`config.mk`:
```
export PLATFORM = asap7
export DESIGN_NAME = acia_rx_ovs
export DESIGN_NICKNAME = d
export VERILOG_FILES = /design/src/rtl/acia_pkg.sv /design/src/rtl/acia_fifo.sv /design/src/rtl/acia_rx_ovs.sv
export SDC_FILE = /design/constraint.sdc
export NUM_CORES = 1
export LEC_CHECK = 0
export BUFFER_PORTS_ARGS = -buffer_cell BUFx4_ASAP7_75t_R
export CAP_MARGIN = 20
export CELL_PAD_IN_SITES_DETAIL_PLACEMENT = 2
export CELL_PAD_IN_SITES_GLOBAL_PLACEMENT = 2
export CORE_MARGIN = 1.5
export CORE_UTILIZATION = 40
export CORNER = BC
export DETAILED_ROUTE_END_ITERATION = 6
export GPL_TIMING_DRIVEN = 0
export PLACE_DENSITY_LB_ADDON = 0.25
export SLEW_MARGIN = 5
export SYNTH_ARGS = -nofsm -noshare
export SYNTH_HDL_FRONTEND = slang
export SYNTH_SLANG_ARGS = --single-unit
```
`constraint.sdc`:
```
# times in ps, capacitances in fF
create_clock -name BCLK -period 590 [get_ports BCLK]
set_clock_uncertainty 20 [all_clocks]
set_input_delay 29.5 -clock BCLK [delete_from_list [all_inputs] [get_ports BCLK]]
set_output_delay 29.5 -clock BCLK [all_outputs]
set_load 5 [all_outputs]
```
`src/rtl/acia_pkg.sv`:
```
// Shared types and constants for the ACIA receive path: format codes, FSM states and
// the layout of one received-character FIFO entry.
package acia_pkg;

    localparam logic [1:0] WL_8 = 2'b00;
    localparam logic [1:0] WL_7 = 2'b01;
    localparam logic [1:0] WL_6 = 2'b10;
    localparam logic [1:0] WL_5 = 2'b11;

    localparam logic [1:0] PMC_ODD  = 2'b00;
    localparam logic [1:0] PMC_EVEN = 2'b01;

    typedef enum logic [2:0] {
        IDLE,
        START,
        DATA,
        PARITY,
        STOP,
        BRKWAIT
    } rx_state_t;

    localparam int unsigned ENT_DATA_LSB = 0;
    localparam int unsigned ENT_DATA_W   = 8;
    localparam int unsigned ENT_PAR      = 8;
    localparam int unsigned ENT_FRAME    = 9;
    localparam int unsigned ENT_BRK      = 10;
    localparam int unsigned ENT_W        = 11;

    typedef struct packed {
        logic       brk;
        logic       frame;
        logic       par;
        logic [7:0] data;
    } rx_entry_t;

    // Number of data bits for a word-length code (00 -> 8 ... 11 -> 5).
    function automatic logic [3:0] wl_bits(input logic [1:0] wl);
        return 4'd8 - {2'b00, wl};
    endfunction

endpackage

```
`src/rtl/acia_fifo.sv`:
```
// Generic synchronous show-ahead FIFO with occupancy count; a push into a full FIFO
// is accepted only when a pop happens in the same cycle.
module acia_fifo #(
    parameter int unsigned WIDTH = 11,
    parameter int unsigned DEPTH = 4,
    localparam int unsigned CW = $clog2(DEPTH + 1)
) (
    input  logic             BCLK,
    input  logic             RESET,
    input  logic             push,
    input  logic             pop,
    input  logic [WIDTH-1:0] wdata,
    output logic [WIDTH-1:0] rdata,
    output logic             empty,
    output logic             full,
    output logic [CW-1:0]    count
);

    localparam int unsigned PW = $clog2(DEPTH);

    logic [WIDTH-1:0] mem [DEPTH];
    logic [PW-1:0]    wr_ptr;
    logic [PW-1:0]    rd_ptr;
    logic             do_push;
    logic             do_pop;

    assign empty   = (count == '0);
    assign full    = (count == CW'(DEPTH));
    assign do_pop  = pop && !empty;
    assign do_push = push && (!full || pop);
    assign rdata   = empty ? '0 : mem[rd_ptr];

    // Storage and pointers; power-of-two depth lets the pointers wrap naturally.
    always_ff @(posedge BCLK or negedge RESET) begin
        if (!RESET) begin
            for (int i = 0; i < int'(DEPTH); i++) begin
                mem[i] <= '0;
            end
            wr_ptr <= '0;
            rd_ptr <= '0;
        end else begin
            if (do_push) begin
                mem[wr_ptr] <= wdata;
                wr_ptr      <= wr_ptr + PW'(1);
            end
            if (do_pop) begin
                rd_ptr <= rd_ptr + PW'(1);
            end
        end
    end

    always_ff @(posedge BCLK or negedge RESET) begin
        if (!RESET) begin
            count <= '0;
        end else begin
            case ({do_push, do_pop})
                2'b10:   count <= count + CW'(1);
                2'b01:   count <= count - CW'(1);
                default: count <= count;
            endcase
        end
    end

endmodule

```
`src/rtl/acia_rx_ovs.sv`:
```
// ACIA receiver: synchronised, oversampled RX line with mid-bit 3-sample vote, framing,
// parity and break detection, feeding a status-tagged character FIFO.
module acia_rx_ovs
    import acia_pkg::*;
#(
    parameter int unsigned OVERSAMPLE  = 16,
    parameter int unsigned FIFO_DEPTH  = 4,
    parameter int unsigned SYNC_STAGES = 2,
    localparam int unsigned CW = $clog2(FIFO_DEPTH + 1)
) (
    input  logic          BCLK,
    input  logic          RESET,
    input  logic          RX,
    input  logic [1:0]    R_WL,
    input  logic          R_PME,
    input  logic [1:0]    R_PMC,
    input  logic          RXPOP,
    output logic [7:0]    RXDATA,
    output logic          RXFRAME,
    output logic          RXPARITY,
    output logic          RXBREAK,
    output logic          RXEMPTY,
    output logic          RXFULL,
    output logic [CW-1:0] RXCOUNT,
    output logic          OVERFLOW,
    output logic          RXACTIVE
);

    localparam int unsigned OS_W = $clog2(OVERSAMPLE);
    localparam int unsigned MID  = OVERSAMPLE / 2;

    logic [SYNC_STAGES-1:0] sync_q;
    logic                   rx_s;
    logic                   rx_d;
    logic [OS_W-1:0]        cnt;
    logic                   smp_a;
    logic                   smp_b;
    logic                   tick_dec;
    logic                   vote;
    rx_state_t              state;
    rx_state_t              state_nxt;
    logic [2:0]             bit_idx;
    logic [7:0]             data_q;
    logic                   par_q;
    logic [1:0]             wl_q;
    logic                   pme_q;
    logic [1:0]             pmc_q;
    logic                   push_c;
    logic                   is_brk_c;
    logic                   par_err_c;
    logic                   last_bit_c;
    rx_entry_t              entry_c;
    rx_entry_t              head;
    logic [ENT_W-1:0]       fifo_rdata;
    logic                   fifo_full;
    logic                   fifo_empty;
    logic [CW-1:0]          fifo_count;

    // Input synchroniser plus one extra flop for falling-edge detection; idle level is 1.
    always_ff @(posedge BCLK or negedge RESET) begin
        if (!RESET) begin
            sync_q <= '1;
            rx_d   <= 1'b1;
        end else begin
            sync_q <= {sync_q[SYNC_STAGES-2:0], RX};
            rx_d   <= sync_q[SYNC_STAGES-1];
        end
    end

    assign rx_s = sync_q[SYNC_STAGES-1];

    // Bit-period counter free-runs through a frame; held at zero while waiting for an edge.
    always_ff @(posedge BCLK or negedge RESET) begin
        if (!RESET) begin
            cnt   <= '0;
            smp_a <= 1'b1;
            smp_b <= 1'b1;
        end else begin
            if (state == IDLE || state == BRKWAIT) begin
                cnt <= '0;
            end else if (cnt == OS_W'(OVERSAMPLE - 1)) begin
                cnt <= '0;
            end else begin
                cnt <= cnt + OS_W'(1);
            end
            if (cnt == OS_W'(MID - 1)) smp_a <= rx_s;
            if (cnt == OS_W'(MID))     smp_b <= rx_s;
        end
    end

    assign tick_dec   = (cnt == OS_W'(MID + 1));
    assign vote       = (smp_a & smp_b) | (smp_a & rx_s) | (smp_b & rx_s);
    assign last_bit_c = ({1'b0, bit_idx} == (wl_bits(wl_q) - 4'd1));

    // Frame status derived from the held data/parity and the stop-bit vote.
    always_comb begin
        par_err_c = 1'b0;
        if (pme_q) begin
            if (pmc_q == PMC_ODD)  par_err_c = ~(^data_q ^ par_q);
            if (pmc_q == PMC_EVEN) par_err_c = ^data_q ^ par_q;
        end
        is_brk_c = (data_q == 8'h00) && (!pme_q || !par_q) && !vote;
        if (is_brk_c) begin
            entry_c = '{brk: 1'b1, frame: 1'b1, par: 1'b0, data: 8'h00};
        end else begin
            entry_c = '{brk: 1'b0, frame: ~vote, par: par_err_c, data: data_q};
        end
    end

    always_ff @(posedge BCLK or negedge RESET) begin
        if (!RESET) begin
            state <= IDLE;
        end else begin
            state <= state_nxt;
        end
    end

    always_comb begin
        state_nxt = state;
        push_c    = 1'b0;
        case (state)
            IDLE: begin
                if (rx_d && !rx_s) state_nxt = START;
            end
            START: begin
                if (tick_dec) state_nxt = vote ? IDLE : DATA;
            end
            DATA: begin
                if (tick_dec && last_bit_c) state_nxt = pme_q ? PARITY : STOP;
            end
            PARITY: begin
                if (tick_dec) state_nxt = STOP;
            end
            STOP: begin
                if (tick_dec) begin
                    push_c    = 1'b1;
                    state_nxt = is_brk_c ? BRKWAIT : IDLE;
                end
            end
            BRKWAIT: begin
                if (rx_s) state_nxt = IDLE;
            end
            default: state_nxt = IDLE;
        endcase
    end

    // Frame format is captured once the start bit is confirmed and held to the stop bit.
    always_ff @(posedge BCLK or negedge RESET) begin
        if (!RESET) begin
            wl_q    <= WL_8;
            pme_q   <= 1'b0;
            pmc_q   <= PMC_ODD;
            data_q  <= '0;
            par_q   <= 1'b0;
            bit_idx <= '0;
        end else if (tick_dec) begin
            if (state == START && !vote) begin
                wl_q    <= R_WL;
                pme_q   <= R_PME;
                pmc_q   <= R_PMC;
                data_q  <= '0;
                par_q   <= 1'b0;
                bit_idx <= '0;
            end else if (state == DATA) begin
                data_q[bit_idx] <= vote;
                bit_idx         <= bit_idx + 3'd1;
            end else if (state == PARITY) begin
                par_q <= vote;
            end
        end
    end

    // Sticky overflow: a dropped frame outranks a same-cycle pop.
    always_ff @(posedge BCLK or negedge RESET) begin
        if (!RESET) begin
            OVERFLOW <= 1'b0;
            RXACTIVE <= 1'b0;
        end else begin
            if (push_c && fifo_full && !RXPOP) begin
                OVERFLOW <= 1'b1;
            end else if (RXPOP) begin
                OVERFLOW <= 1'b0;
            end
            RXACTIVE <= !(state_nxt == IDLE || state_nxt == BRKWAIT);
        end
    end

    acia_fifo #(
        .WIDTH(ENT_W),
        .DEPTH(FIFO_DEPTH)
    ) u_fifo (
        .BCLK  (BCLK),
        .RESET (RESET),
        .push  (push_c),
        .pop   (RXPOP),
        .wdata (entry_c),
        .rdata (fifo_rdata),
        .empty (fifo_empty),
        .full  (fifo_full),
        .count (fifo_count)
    );

    assign head     = rx_entry_t'(fifo_rdata);
    assign RXDATA   = head.data;
    assign RXFRAME  = head.frame;
    assign RXPARITY = head.par;
    assign RXBREAK  = head.brk;
    assign RXEMPTY  = fifo_empty;
    assign RXFULL   = fifo_full;
    assign RXCOUNT  = fifo_count;

endmodule

```
`asap7_excerpts/config.mk`:
```
# From asap7/config.mk (excerpt)
# The design's config.mk overrides what is set with ?=.
export DONT_USE_CELLS          = *x1p*_ASAP7* *xp*_ASAP7*
export DONT_USE_CELLS          += SDF* ICG*
export PLACE_DENSITY ?= 0.60
export MIN_ROUTING_LAYER       ?= M2
export MIN_CLK_ROUTING_LAYER   ?= M4
export MAX_ROUTING_LAYER       ?= M7
```
`asap7_excerpts/tech.lef`:
```
# From asap7/lef/asap7_tech_1x_201209.lef (excerpt)
LAYER M2
  TYPE ROUTING ;
  DIRECTION HORIZONTAL ;
  WIDTH 0.018 ;
  PITCH 0.045 0.036 ;
END M2
LAYER M3
  TYPE ROUTING ;
  DIRECTION VERTICAL ;
  PITCH 0.036 ;
  WIDTH 0.018 ;
END M3
LAYER M4
  TYPE ROUTING ;
  DIRECTION HORIZONTAL ;
  PITCH 0.048 ;
  WIDTH 0.024 ;
END M4
LAYER M5
  TYPE ROUTING ;
  DIRECTION VERTICAL ;
  PITCH 0.048 ;
  WIDTH 0.024 ;
END M5
LAYER M6
  TYPE ROUTING ;
  DIRECTION HORIZONTAL ;
  PITCH 0.064 ;
  WIDTH 0.032 ;
END M6
LAYER M7
  TYPE ROUTING ;
  DIRECTION VERTICAL ;
  PITCH 0.064 ;
  WIDTH 0.032 ;
  TYPE ROUTING ;
  DIRECTION VERTICAL ;
END M7
# From asap7/lef/asap7sc7p5t_28_R_1x_220121a.lef (excerpt)
SITE asap7sc7p5t
  CLASS CORE ;
  SIZE 0.054 BY 0.270 ;
END asap7sc7p5t
```
`asap7_excerpts/setRC.tcl`:
```
# From asap7/setRC.tcl (excerpt)
# kohm/um and fF/um, for estimates until the routed wires are extracted.
set_layer_rc -layer M2 -resistance 4.62311E-02 -capacitance 1.84542E-01
set_layer_rc -layer M3 -resistance 3.63251E-02 -capacitance 1.53955E-01
set_layer_rc -layer M4 -resistance 2.03083E-02 -capacitance 1.89434E-01
set_layer_rc -layer M5 -resistance 1.93005E-02 -capacitance 1.71593E-01
set_layer_rc -layer M6 -resistance 1.18619E-02 -capacitance 1.76146E-01
set_layer_rc -layer M7 -resistance 1.25311E-02 -capacitance 1.47030E-01
set_wire_rc -signal -resistance 3.23151E-02 -capacitance 1.73323E-01
set_wire_rc -clock -resistance 5.13971E-02 -capacitance 1.44549E-01
```
`asap7_excerpts/cells.lib`:
```
/* Excerpt of the cell library that the flow read, with its values unchanged. It holds, for a
   selection of cell families, the type with the most instances after synthesis of run 1. It also
   covers part of the worst setup path after layout of run 1. Delay tables are given for some arcs
   of that path. Of an arc's conditions, only those that set its delay on the path are kept. Further
   tables are examples, with their first few index points only. All files have the units and
   conditions of the first. Other cells, attributes and tables are omitted. */
/* asap7/lib/NLDM/asap7sc7p5t_INVBUF_RVT_FF_nldm_220122.lib.gz */
library (asap7sc7p5t_INVBUF_RVT_FF_nldm_211120) {
  delay_model : table_lookup;
  capacitive_load_unit (1,ff);
  leakage_power_unit : "1pW";
  time_unit : "1ps";
  voltage_unit : "1V";
  nom_temperature : 0;
  nom_voltage : 0.77;
  operating_conditions (PVT_0P77V_0C) {
    process : 1;
    temperature : 0;
    voltage : 0.77;
  }
  lu_table_template (delay_template_7x7_x1) {
    variable_1 : input_net_transition;
    variable_2 : total_output_net_capacitance;
  }
  cell (BUFx2_ASAP7_75t_R) {
    area : 0.0729;
    pin (Y) {
      direction : output;
      function : "A";
      timing () {
        related_pin : "A";
        timing_sense : positive_unate;
        timing_type : combinational;
        cell_rise (delay_template_7x7_x1) {
          index_1 ("5, 10, 20, 40, 80, 160, 320");
          index_2 ("1.44, 2.88, 5.76, 11.52, 23.04, 46.08, 92.16");
          values ( \
            "12.833, 15.1458, 19.2469, 27.0069, 42.2618, 72.6543, 133.354", \
            "14.375, 16.6819, 20.7855, 28.5441, 43.7948, 74.1835, 134.892", \
            "17.1077, 19.4002, 23.4934, 31.2509, 46.5124, 76.8973, 137.61", \
            "20.8177, 23.184, 27.2907, 35.1222, 50.3904, 80.7705, 141.482", \
            "25.6039, 28.1015, 32.3042, 40.0777, 55.4388, 85.8452, 146.558", \
            "31.6728, 34.398, 38.8072, 46.5747, 61.8341, 92.0182, 152.527", \
            "38.4882, 41.6179, 46.4592, 54.3858, 69.8277, 100.137, 160.306" \
          );
        }
      }
    }
    pin (A) {
      direction : input;
      capacitance : 0.577042;
      rise_capacitance : 0.577042;
      fall_capacitance : 0.576706;
    }
  }
  cell (INVx1_ASAP7_75t_R) {
    area : 0.04374;
    leakage_power () {
      value : 32.6162;
    }
    pin (Y) {
      direction : output;
      function : "!A";
    }
    pin (A) {
      direction : input;
      capacitance : 0.683716;
      rise_capacitance : 0.683678;
      fall_capacitance : 0.683716;
    }
  }
}
/* asap7/lib/NLDM/asap7sc7p5t_OA_RVT_FF_nldm_211120.lib.gz */
library (asap7sc7p5t_OA_RVT_FF_nldm_211120) {
  lu_table_template (delay_template_7x7_x1) {
    variable_1 : input_net_transition;
    variable_2 : total_output_net_capacitance;
  }
  cell (OA211x2_ASAP7_75t_R) {
    area : 0.11664;
    pin (Y) {
      direction : output;
      function : "(A1 * B * C) + (A2 * B * C)";
      timing () {
        related_pin : "B";
        timing_sense : positive_unate;
        timing_type : combinational;
        when : "(A1 * A2 * C)";
        cell_fall (delay_template_7x7_x1) {
          index_1 ("5, 10, 20, 40, 80, 160, 320");
          index_2 ("1.44, 2.88, 5.76, 11.52, 23.04, 46.08, 92.16");
          values ( \
            "25.5709, 28.4498, 33.0229, 40.6906, 54.6497, 81.6411, 135.344", \
            "27.1545, 30.0301, 34.6137, 42.2793, 56.2518, 83.2508, 136.919", \
            "30.2822, 33.1619, 37.7473, 45.4664, 59.4371, 86.4662, 140.152", \
            "37.2423, 40.0897, 44.6696, 52.339, 66.1468, 93.1346, 146.809", \
            "48.6831, 51.7503, 56.5542, 64.3494, 78.3568, 105.297, 158.872", \
            "65.2794, 68.6959, 73.9071, 82.1731, 96.3258, 123.216, 176.919", \
            "90.0987, 93.9446, 99.7867, 108.586, 123.282, 150.49, 204.032" \
          );
        }
      }
    }
    pin (A1) {
      direction : input;
      capacitance : 0.541166;
      rise_capacitance : 0.536639;
      fall_capacitance : 0.541166;
    }
    pin (A2) {
      direction : input;
      capacitance : 0.570419;
      rise_capacitance : 0.570067;
      fall_capacitance : 0.570419;
    }
    pin (B) {
      direction : input;
      capacitance : 0.437017;
      rise_capacitance : 0.437017;
      fall_capacitance : 0.430291;
    }
    pin (C) {
      direction : input;
      capacitance : 0.447261;
      rise_capacitance : 0.447261;
      fall_capacitance : 0.439142;
    }
  }
}
/* asap7/lib/NLDM/asap7sc7p5t_SIMPLE_RVT_FF_nldm_211120.lib.gz */
library (asap7sc7p5t_SIMPLE_RVT_FF_nldm_250407) {
  lu_table_template (delay_template_7x7) {
    variable_1 : input_net_transition;
    variable_2 : total_output_net_capacitance;
  }
  cell (NAND2x1_ASAP7_75t_R) {
    area : 0.08748;
    cell_leakage_power : 73.0228;
    leakage_power () {
      value : 73.0228;
    }
    pin (Y) {
      direction : output;
      function : "(!A) + (!B)";
      timing () {
        related_pin : "B";
        timing_sense : negative_unate;
        timing_type : combinational;
        cell_fall (delay_template_7x7) {
          index_1 ("5, 10, 20, 40, 80, 160, 320");
          index_2 ("0.72, 1.44, 2.88, 5.76, 11.52, 23.04, 46.08");
          values ( \
            "5.07962, 6.60964, 9.56679, 15.401, 26.994, 50.1675, 96.4414", \
            "6.2146, 8.04685, 11.0664, 16.9149, 28.5445, 51.6913, 98.0291", \
            "7.52647, 9.95867, 13.8238, 19.9753, 31.6101, 54.7895, 101.113", \
            "9.01385, 12.2779, 17.3905, 25.3686, 37.7962, 60.9974, 107.375", \
            "10.4924, 14.7092, 21.5665, 32.2384, 48.427, 73.4517, 119.847", \
            "11.2839, 16.9624, 26.0131, 40.2937, 61.8858, 94.5008, 144.766", \
            "10.0819, 17.6799, 29.8127, 48.5209, 77.6413, 121.129, 186.739" \
          );
        }
      }
    }
    pin (A) {
      direction : input;
      capacitance : 1.07898;
      rise_capacitance : 1.07898;
      fall_capacitance : 1.04531;
    }
    pin (B) {
      direction : input;
      capacitance : 1.08055;
      rise_capacitance : 1.07894;
      fall_capacitance : 1.08055;
    }
  }
}
/* asap7/lib/NLDM/asap7sc7p5t_SEQ_RVT_FF_nldm_220123.lib */
library (asap7sc7p5t_SEQ_RVT_FF_nldm_220123) {
  power_lut_template (passive_power_template_7x1) {
    variable_1 : input_transition_time;
  }
  cell (DFFASRHQNx1_ASAP7_75t_R) {
    area : 0.37908;
    leakage_power () {
      value : 190.671;
    }
    pin (QN) {
      direction : output;
      function : "IQN";
    }
    pin (CLK) {
      direction : input;
      capacitance : 0.503152;
      rise_capacitance : 0.503152;
      fall_capacitance : 0.502958;
      internal_power () {
        when : "(!D * !RESETN * !SETN * !QN)";
        rise_power (passive_power_template_7x1) {
          index_1 ("5, 10");
          values ( \
            "0.3345, 0.32966" \
          );
        }
      }
    }
    pin (D) {
      direction : input;
      capacitance : 0.623429;
      rise_capacitance : 0.623429;
      fall_capacitance : 0.620511;
    }
    pin (RESETN) {
      direction : input;
      capacitance : 0.802909;
      rise_capacitance : 0.802909;
      fall_capacitance : 0.800303;
    }
    pin (SETN) {
      direction : input;
      capacitance : 1.16446;
      rise_capacitance : 1.16211;
      fall_capacitance : 1.16446;
    }
    ff (IQN,IQNN) {
      clear : "!SETN";
      clocked_on : "CLK";
      next_state : "!D";
      preset : "!RESETN";
    }
  }
}
```
The excerpt's cells in the synthesized netlist of run 1 --
Cells by type:
- DFFASRHQNx1 | count 82, area 31.085 um^2
- NAND2x1 | count 49, area 4.287 um^2
- INVx1 | count 48, area 2.100 um^2
- OA211x2 | count 24, area 2.799 um^2
- BUFx2 | count 19, area 1.385 um^2
- other types (32) | count 232, area 25.180 um^2
- total | count 454, area 66.835 um^2

Cell delays on the worst setup path of the routed design of run 1 --
With extracted wires. A load is pins plus wire; the timer also models wire resistance, so a delay can differ from the table's value at that load.
Launch: kind reg-to-output, clock arrival at the launching flip-flop 47.2 ps
Arcs:
- DFFASRHQNx1 | timing arc CLK->QN, edge in and out rise->rise, input wire delay 0.0 ps, input slew 18.2 ps, load 0.65 fF, cell delay 40.3 ps
- BUFx2 | timing arc A->Y, edge in and out rise->rise, input wire delay 0.1 ps, input slew 12.6 ps, load 9.13 fF, cell delay 24.8 ps
- BUFx2 | timing arc A->Y, edge in and out rise->rise, input wire delay 1.4 ps, input slew 32.6 ps, load 12.05 fF, cell delay 33.2 ps
- NAND2x1 | timing arc B->Y, edge in and out rise->fall, input wire delay 3.2 ps, input slew 42.3 ps, load 1.03 fF, cell delay 10.5 ps
- OA211x2 | timing arc B->Y, edge in and out fall->fall, input wire delay 0.2 ps, input slew 14.2 ps, load 0.68 fF, cell delay 26.9 ps
- OA21x2 | timing arc A1->Y, edge in and out fall->fall, input wire delay 0.1 ps, input slew 9.3 ps, load 0.71 fF, cell delay 16.6 ps
- BUFx4 | timing arc A->Y, edge in and out fall->fall, input wire delay 0.1 ps, input slew 6.2 ps, load 5.34 fF, cell delay 21.1 ps
At the end point: arrival time 226.4 ps, data required time 540.5 ps, slack 314.1 ps

==> out/qor.txt, run 1 <==
first-pass GRT wire length -> 2.35 mm
Antenna Violating Nets Remaining -> 0
actual transition at the worst max-transition pin -> 184 ps
number of design rule violations left after detail routing -> 0
Async S/R FF share, synth -> 100%
Layout Utilization -> 48.5%
WP data required -> 541 ps
Top cell by count, worst path -> BUFx2_ASAP7_75t_R
post-synthesis instance area -> 66.8 µm²
net switching component of the power -> 0.319 mW
Sw Ratio -> 39.6%
core area -> 164 µm²
delay contributed by the slowest stage of the critical path -> 40 ps
area growth from synthesis to final layout -> 18.8%
area of all placed cells without fillers -> 79.4 µm²
clock tree from TritonCTS -> done
fraction of the mapped netlist area in compound gates -> 18.9%
DIE WIDTH -> 15.9 µm
share of total power in sequential cells -> 27.7%
via count of the first global-routing pass -> 4520
Worst slew margin -> 42.6%
WS Path Type -> register to output pin
peak fanout along the critical path -> 10
Max Freq -> 3620 MHz
status -> completed
worst-case hold slack -> 3.10 ps
total negative slack for setup checks -> 0 ps
number of failing setup endpoints in the final timing report -> 0
unrepaired setup endpoints after global routing -> false
die outline area -> 254 µm²
post-synthesis simple-gate area fraction -> 21.6%
Port Buffer Count -> 26
mean routed wirelength per cell -> 2.10 µm
flop and latch count out of synthesis -> 82
part of the Yosys area used for sequential elements -> 46.5%
HPWL after DPL -> 1.04 mm
Top-Level Pins -> 27
cell count of the worst reg-to-reg path -> 9
Via Count -> 4483
maximum vdd drop -> 1830 µV
height of the die -> 15.9 µm
Antenna diodes -> 0
xor/xnor cell area share of the yosys netlist -> 5.06%
post-cts sizing count -> 0
adder-cell share of the synthesized area -> 0.218%
all-layer global routing usage -> 7.43%
Placer Congestion -> 0.530
number of H-tree levels -> 3
main combinational cell family by area after synthesis -> simple AND/OR/NAND/NOR gates
net count of the finished layout -> 605
syn_area_per_cell -> 0.147 µm²
CTS root buffer -> BUFx4_ASAP7_75t_R
initial core utilization -> 40.8%
number of buffers inserted during clock tree synthesis -> 9
final routed wirelength across all metal layers -> 1.46 mm
Crit. path cell count -> 6
Worst setup SP type -> register
LEAKAGE -> 44.7 nW
Setup Fix Bufs, Post-CTS -> 0
via count normalized by instance count -> 6.45
cell-by-cell listing of the critical path -> BUFx2, BUFx2, NAND2x1, OA211x2, OA21x2, BUFx4
clock share of power -> 18.2%
endpoint kind of the worst setup timing path -> output pin
arrival time of data at the critical path endpoint -> 226 ps
number of rows in the core area -> 47
Power Dens Cells -> 10100 nW/µm²
pin count of the biggest net entering global routing -> 83
share of the clock period used by the worst path after layout -> 46.8%
number of violations reported at the end of detailed-routing iteration 0 -> 135
CP Buf/Inv Count -> 3
path type of the worst min-delay path -> input pin to async pin
synthesized netlist cell count -> 454
post-CTS clock slew at the launch and capture registers of the worst setup and hold paths -> 18 ps
layout cell share with drive strength beyond 1 -> 36.4%
Cell Area, Placed -> 75.8 µm²
Clock Tree Buf Depth -> 2
number of distinct library cells after synthesis -> 37
Largest delay share family, worst path -> buffers and inverters
total overflow reported by the global router -> 0
count of synthesis-stage warnings from yosys -> 1
CTS sink cnt -> 82
Clk Latency, worst-skew pair -> 49 ps
leading register cell type out of synthesis -> DFFASRHQNx1_ASAP7_75t_R
Hold Violations, Final -> 0
power share of the combinational group -> 54.0%
Cell Int Power -> 0.487 mW
cts-stage hold buffer count -> 23
slowest CP cell -> DFFASRHQNx1_ASAP7_75t_R
Max-Cap Viols -> 0
drt first pass iters -> 4
post-layout minimum cycle time -> 276 ps
final count of pins violating max slew -> 0
-- worst paths after layout --
path                                  start              to  slack, ps
min                                   RESET  u_fifo.mem[21]          3
max in group asynchronous             RESET       sync_q[1]        466
max                        u_fifo.rd_ptr[1]       RXDATA[7]        314
min reg2reg                       sync_q[0]       sync_q[1]         11
max reg2reg                          cnt[0]   u_fifo.mem[1]        321
min in group BCLK                     RXPOP        OVERFLOW          7
-- synthesized netlist by cell type (2+ instances only) --
cell type	count	area share, %
NOR2x1_ASAP7_75t_R	20	2.6
INVx2_ASAP7_75t_R	2	0.17
BUFx6f_ASAP7_75t_R	7	1.5
OA211x2_ASAP7_75t_R	24	4.2
OA21x2_ASAP7_75t_R	31	4.7
NAND2x1_ASAP7_75t_R	49	6.4
XNOR2x2_ASAP7_75t_R	19	4.6
OR2x2_ASAP7_75t_R	4	0.52
OAI21x1_ASAP7_75t_R	8	1.4
INVx1_ASAP7_75t_R	48	3.1
AND3x1_ASAP7_75t_R	7	0.92
AO21x1_ASAP7_75t_R	27	3.5
NAND3x1_ASAP7_75t_R	3	0.72
AND2x2_ASAP7_75t_R	30	3.9
NOR3x1_ASAP7_75t_R	5	1.2
AND4x1_ASAP7_75t_R	10	1.5
AOI21x1_ASAP7_75t_R	18	3.1
BUFx2_ASAP7_75t_R	19	2.1
BUFx3_ASAP7_75t_R	6	0.79
AO21x2_ASAP7_75t_R	2	0.31
OR3x1_ASAP7_75t_R	11	1.4
AO32x1_ASAP7_75t_R	3	0.52
AND3x4_ASAP7_75t_R	3	0.92
OR4x1_ASAP7_75t_R	4	0.61
DFFASRHQNx1_ASAP7_75t_R	82	47
-- tightest hold or removal path: stages --
cell and delay (ps):
BUFx2_ASAP7_75t_R 10, BUFx2_ASAP7_75t_R 11, BUFx4_ASAP7_75t_R 47
-- placed cells by master, fill, tap and decap left out, types with 2 or more instances in the layout --
cell and n:
BUFx4_ASAP7_75t_R 35, OR4x1_ASAP7_75t_R 4, DFFASRHQNx1_ASAP7_75t_R 82, BUFx3_ASAP7_75t_R 6
INVx3_ASAP7_75t_R 2, AO21x2_ASAP7_75t_R 2, AND3x1_ASAP7_75t_R 7, AND2x2_ASAP7_75t_R 30
AND3x4_ASAP7_75t_R 3, XNOR2x2_ASAP7_75t_R 19, TIEHIx1_ASAP7_75t_R 82, NAND3x1_ASAP7_75t_R 3
INVx1_ASAP7_75t_R 48, OA21x2_ASAP7_75t_R 31, AND4x1_ASAP7_75t_R 10, OAI21x1_ASAP7_75t_R 8
INVx2_ASAP7_75t_R 2, AOI21x1_ASAP7_75t_R 18, BUFx6f_ASAP7_75t_R 7, OR2x2_ASAP7_75t_R 4
NOR2x1_ASAP7_75t_R 20, OR3x1_ASAP7_75t_R 11, AO21x1_ASAP7_75t_R 27, OA211x2_ASAP7_75t_R 24
AO32x1_ASAP7_75t_R 3, BUFx12_ASAP7_75t_R 2, NOR3x1_ASAP7_75t_R 5, BUFx2_ASAP7_75t_R 44
NAND2x1_ASAP7_75t_R 49
-- final cells by class --
type / instances / area (µm²)
buffer: 32 / 2.93
clock buffer: 13 / 1.63
clock inverter: 3 / 0.233
fill: 1075 / 84.4
inverter: 50 / 2.22
multi-input combinational: 289 / 30.6
sequential: 82 / 31.1
tap: 94 / 2.74
tie: 82 / 3.59
timing repair buffer: 50 / 4.40
-- power groups by stage --
stage	combinational [mW]	sequential (mW)	clock [mW]
2_1_floorplan	0.335	0.225	0
3_3_place_gp	0.426	0.228	0
4_1_cts	0.439	0.224	0.149
3_5_place_dp	0.431	0.229	0
6_report	0.435	0.223	0.147
5_1_grt	0.455	0.225	0.154
-- registers in the layout, indices dropped and copies added, names as in the netlist, 3 cells and up --
signal / count
u_fifo.mem: 44
data_q: 8
cnt: 4
bit_idx: 3
state: 3
u_fifo.count: 3
-- metrics by stage --
step | total power, mW | std cells | setup slack, ps
after floorplan | 0.560 | 535 | 345
after global placement | 0.653 | 655 | 330
after detailed placement | 0.660 | 655 | 327
after CTS | 0.812 | 694 | 311
after global routing | 0.835 | 695 | 304
final | 0.806 | 695 | 314
-- cell families (layout without fill, tap and decap cells) --
kind of cell | after synthesis | after routing
adder cells (fa/ha/maj) | 1 | 1
buffers and inverters | 82 | 148
flip-flops | 82 | 82
XOR/XNOR | 21 | 21
other | 1 | 82
AO/OA/AOI/OAI | 117 | 117
AND/OR/NAND/NOR | 150 | 150
-- routing by layer --
layer	global-route usage (%)	wire length (µm)
M4	1.56	64
M6	0	0
M7	0	0
M2	16.0	585
M3	16.4	781
M5	1.99	31
No activity file was read; power rests on OpenSTA's default activity.
==> inputs of run 2 (changes only) <==
--- a/config.mk
+++ b/config.mk
@@ -10,7 +10,7 @@
 export CELL_PAD_IN_SITES_DETAIL_PLACEMENT = 2
 export CELL_PAD_IN_SITES_GLOBAL_PLACEMENT = 2
 export CORE_MARGIN = 1.5
-export CORE_UTILIZATION = 40
+export CORE_UTILIZATION = 39
 export CORNER = BC
 export DETAILED_ROUTE_END_ITERATION = 6
 export GPL_TIMING_DRIVEN = 0
==> constraint.sdc (replaced) <==
# times in ps, capacitances in fF
create_clock -name BCLK -period 245 [get_ports BCLK]
set_clock_uncertainty 20 [all_clocks]
set_input_delay 12.25 -clock BCLK [delete_from_list [all_inputs] [get_ports BCLK]]
set_output_delay 12.25 -clock BCLK [all_outputs]
set_load 5 [all_outputs]
==> run 2 against run 1 <==
Combinational power increased to 2.7 times the previous value; final area is 4.8% higher; non-clock buffer count is 33 higher; final cell count is 5.0% higher; core utilization rose by 0.66 points; critical endpoint is now u_fifo.mem[8]; highest routed layer unchanged; critical path type is now register to register.
==> out/qor.txt, run 2 (synthesized netlist as in run 1, its figures left out) <==
register name with the most flops -> u_fifo.mem
all-layer global routing usage -> 7.30%
net count of the finished layout -> 638
CTS root buffer -> BUFx4_ASAP7_75t_R
Top-Level Pins -> 27
Antenna Violating Nets Remaining -> 0
first-pass GRT wire length -> 2.42 mm
number of violations reported at the end of detailed-routing iteration 0 -> 165
WS Path Type -> register to register
multi-input logic area -> 30.8 µm²
post-layout minimum cycle time -> 240 ps
number of buffers inserted during clock tree synthesis -> 9
number of failing setup endpoints in the final timing report -> 0
share of the clock period used by the worst path after layout -> 97.9%
layout cell share with drive strength beyond 1 -> 40.2%
Worst setup SP type -> register
flip-flop count of the largest register, all copies and words added -> 44
endpoint kind of the worst setup timing path -> register
Hold Violations, Final -> 0
M4 Use GR -> 1.62%
clock tree from TritonCTS -> done
Critical R2R Launch -> data_q[0]
number of design rule violations left after detail routing -> 0
Crit. path cell count -> 7
total negative slack for setup checks -> 0 ps
cell depth of the worst hold path -> 6
worst-case hold slack -> 3.91 ps
origin of the worst setup path -> data_q[0]
cell-by-cell listing of the critical path -> BUFx6f, XNOR2x2, XNOR2x2, XNOR2x2, XNOR2x2, AND4x2, AO21x2
pin count of the biggest net entering global routing -> 78
maximum vdd drop -> 5040 µV
area growth from synthesis to final layout -> 24.5%
most heavily used metal layer in global routing -> M3
CTS sink cnt -> 82
Max-Cap Viols -> 0
via count of the first global-routing pass -> 4661
actual transition at the worst max-transition pin -> 112 ps
Largest delay share family, worst path -> XOR/XNOR gates
Via Count -> 4652
die outline area -> 259 µm²
Max Freq -> 4170 MHz
Clock Tree Buf Depth -> 2
final routed wirelength across all metal layers -> 1.52 mm
Clk Latency, worst-skew pair -> 48 ps
WP data required -> 260 ps
LEAKAGE -> 48.5 nW
final count of pins violating max slew -> 0
peak fanout along the critical path -> 7
core area -> 169 µm²
via count normalized by instance count -> 6.37
most used cells in the layout excluding fill and tap cells -> DFFASRHQNx1_ASAP7_75t_R, TIEHIx1_ASAP7_75t_R, NAND2x1_ASAP7_75t_R
CP Buf/Inv Count -> 1
registers with the most flip-flops -> u_fifo.mem x44, data_q x8, cnt x4
source of the worst hold timing path -> RXPOP
number of H-tree levels -> 3
filler cell count -> 1100
HPWL after DPL -> 1.04 mm
Placer Congestion -> 0.516
M2 Use GR -> 15.4%
arrival time of data at the critical path endpoint -> 255 ps
Antenna diodes -> 0
DIE WIDTH -> 16.1 µm
Layout Utilization -> 49.1%
total overflow reported by the global router -> 0
slowest CP cell -> DFFASRHQNx1_ASAP7_75t_R
height of the die -> 16.1 µm
area occupied by registers -> 31.1 µm²
cell count of the worst reg-to-reg path -> 7
number of rows in the core area -> 48
path type of the worst min-delay path -> input pin to register
Power Dens Cells -> 24600 nW/µm²
GR M3 Demand/Resource -> 16.0%
Port Buffer Count -> 26
mean routed wirelength per cell -> 2.08 µm
post-CTS clock slew at the launch and capture registers of the worst setup and hold paths -> 19 ps
Top cell by count, worst path -> XNOR2x2_ASAP7_75t_R
status -> completed
Worst slew margin -> 64.9%
delay contributed by the slowest stage of the critical path -> 44 ps
drt first pass iters -> 4
initial core utilization -> 39.5%
Power Total -> 2.05 mW
-- run 2: cell types whose count changed in the layout (fill, tap and decap cells not counted), moves of 2 or more --
cell | before | now
BUFx3_ASAP7_75t_R | 6 | 32
AND3x4_ASAP7_75t_R | 3 | 5
BUFx12f_ASAP7_75t_R | 0 | 2
BUFx8_ASAP7_75t_R | 1 | 3
BUFx6f_ASAP7_75t_R | 7 | 11
-- run 2: worst min-delay path: cells and delay by family --
family	cells	cell delay [ps]
buffers and inverters	5	66
AO/OA/AOI/OAI	1	6
-- run 2: area by class of cell --
type,instances,area share (%)
timing repair buffer,83,8.81
tap,96,3.36
inverter,50,2.68
clock inverter,3,0.298
sequential,82,37.4
tie,82,4.31
buffer,32,4.28
clock buffer,13,1.89
multi-input combinational,289,37.0
-- run 2: layer usage --
layer / routed length, µm / vias to the layer above
M2: 590 / 2686
M5: 39 / 0
M7: 0 / -
M1: - / 1764
M6: 0 / 0
M4: 81 / 38
M3: 807 / 164
-- run 2: timing repair --
action                                  4_1_cts  5_1_grt
pin swaps                                     1        2
setup buffers                                11       10
endpoints found under the setup margin       50       34
hold buffers                                 35        0
cloned                                        0        1
hold endpoints to repair                     86        0
-- run 2: through the flow --
stage	cells	worst slack, ps	area, µm²
5_1_grt	730	-0.142	83.2
6_report	730	5.08	83.2
3_5_place_dp	657	-15.8	75.9
3_3_place_gp	657	-12.8	75.9
4_1_cts	719	0.665	81.7
2_1_floorplan	535	0.915	70.5
-- run 2: power by group --
part           internal, mW  leakage (nW)  switching [mW]
Sequential            0.475          9.34          0.0481
Combinational         0.613          37.7           0.564
Clock                 0.164          1.44           0.183
-- run 2: worst paths after layout --
kind / to / slack, ps
setup / recovery: u_fifo.mem[8] / 5
hold / removal: OVERFLOW / 4
setup reg to reg: u_fifo.mem[8] / 5
hold reg to reg: sync_q[1] / 11
max in group asynchronous: wl_q[0] / 155
min in group asynchronous: sync_q[0] / 6
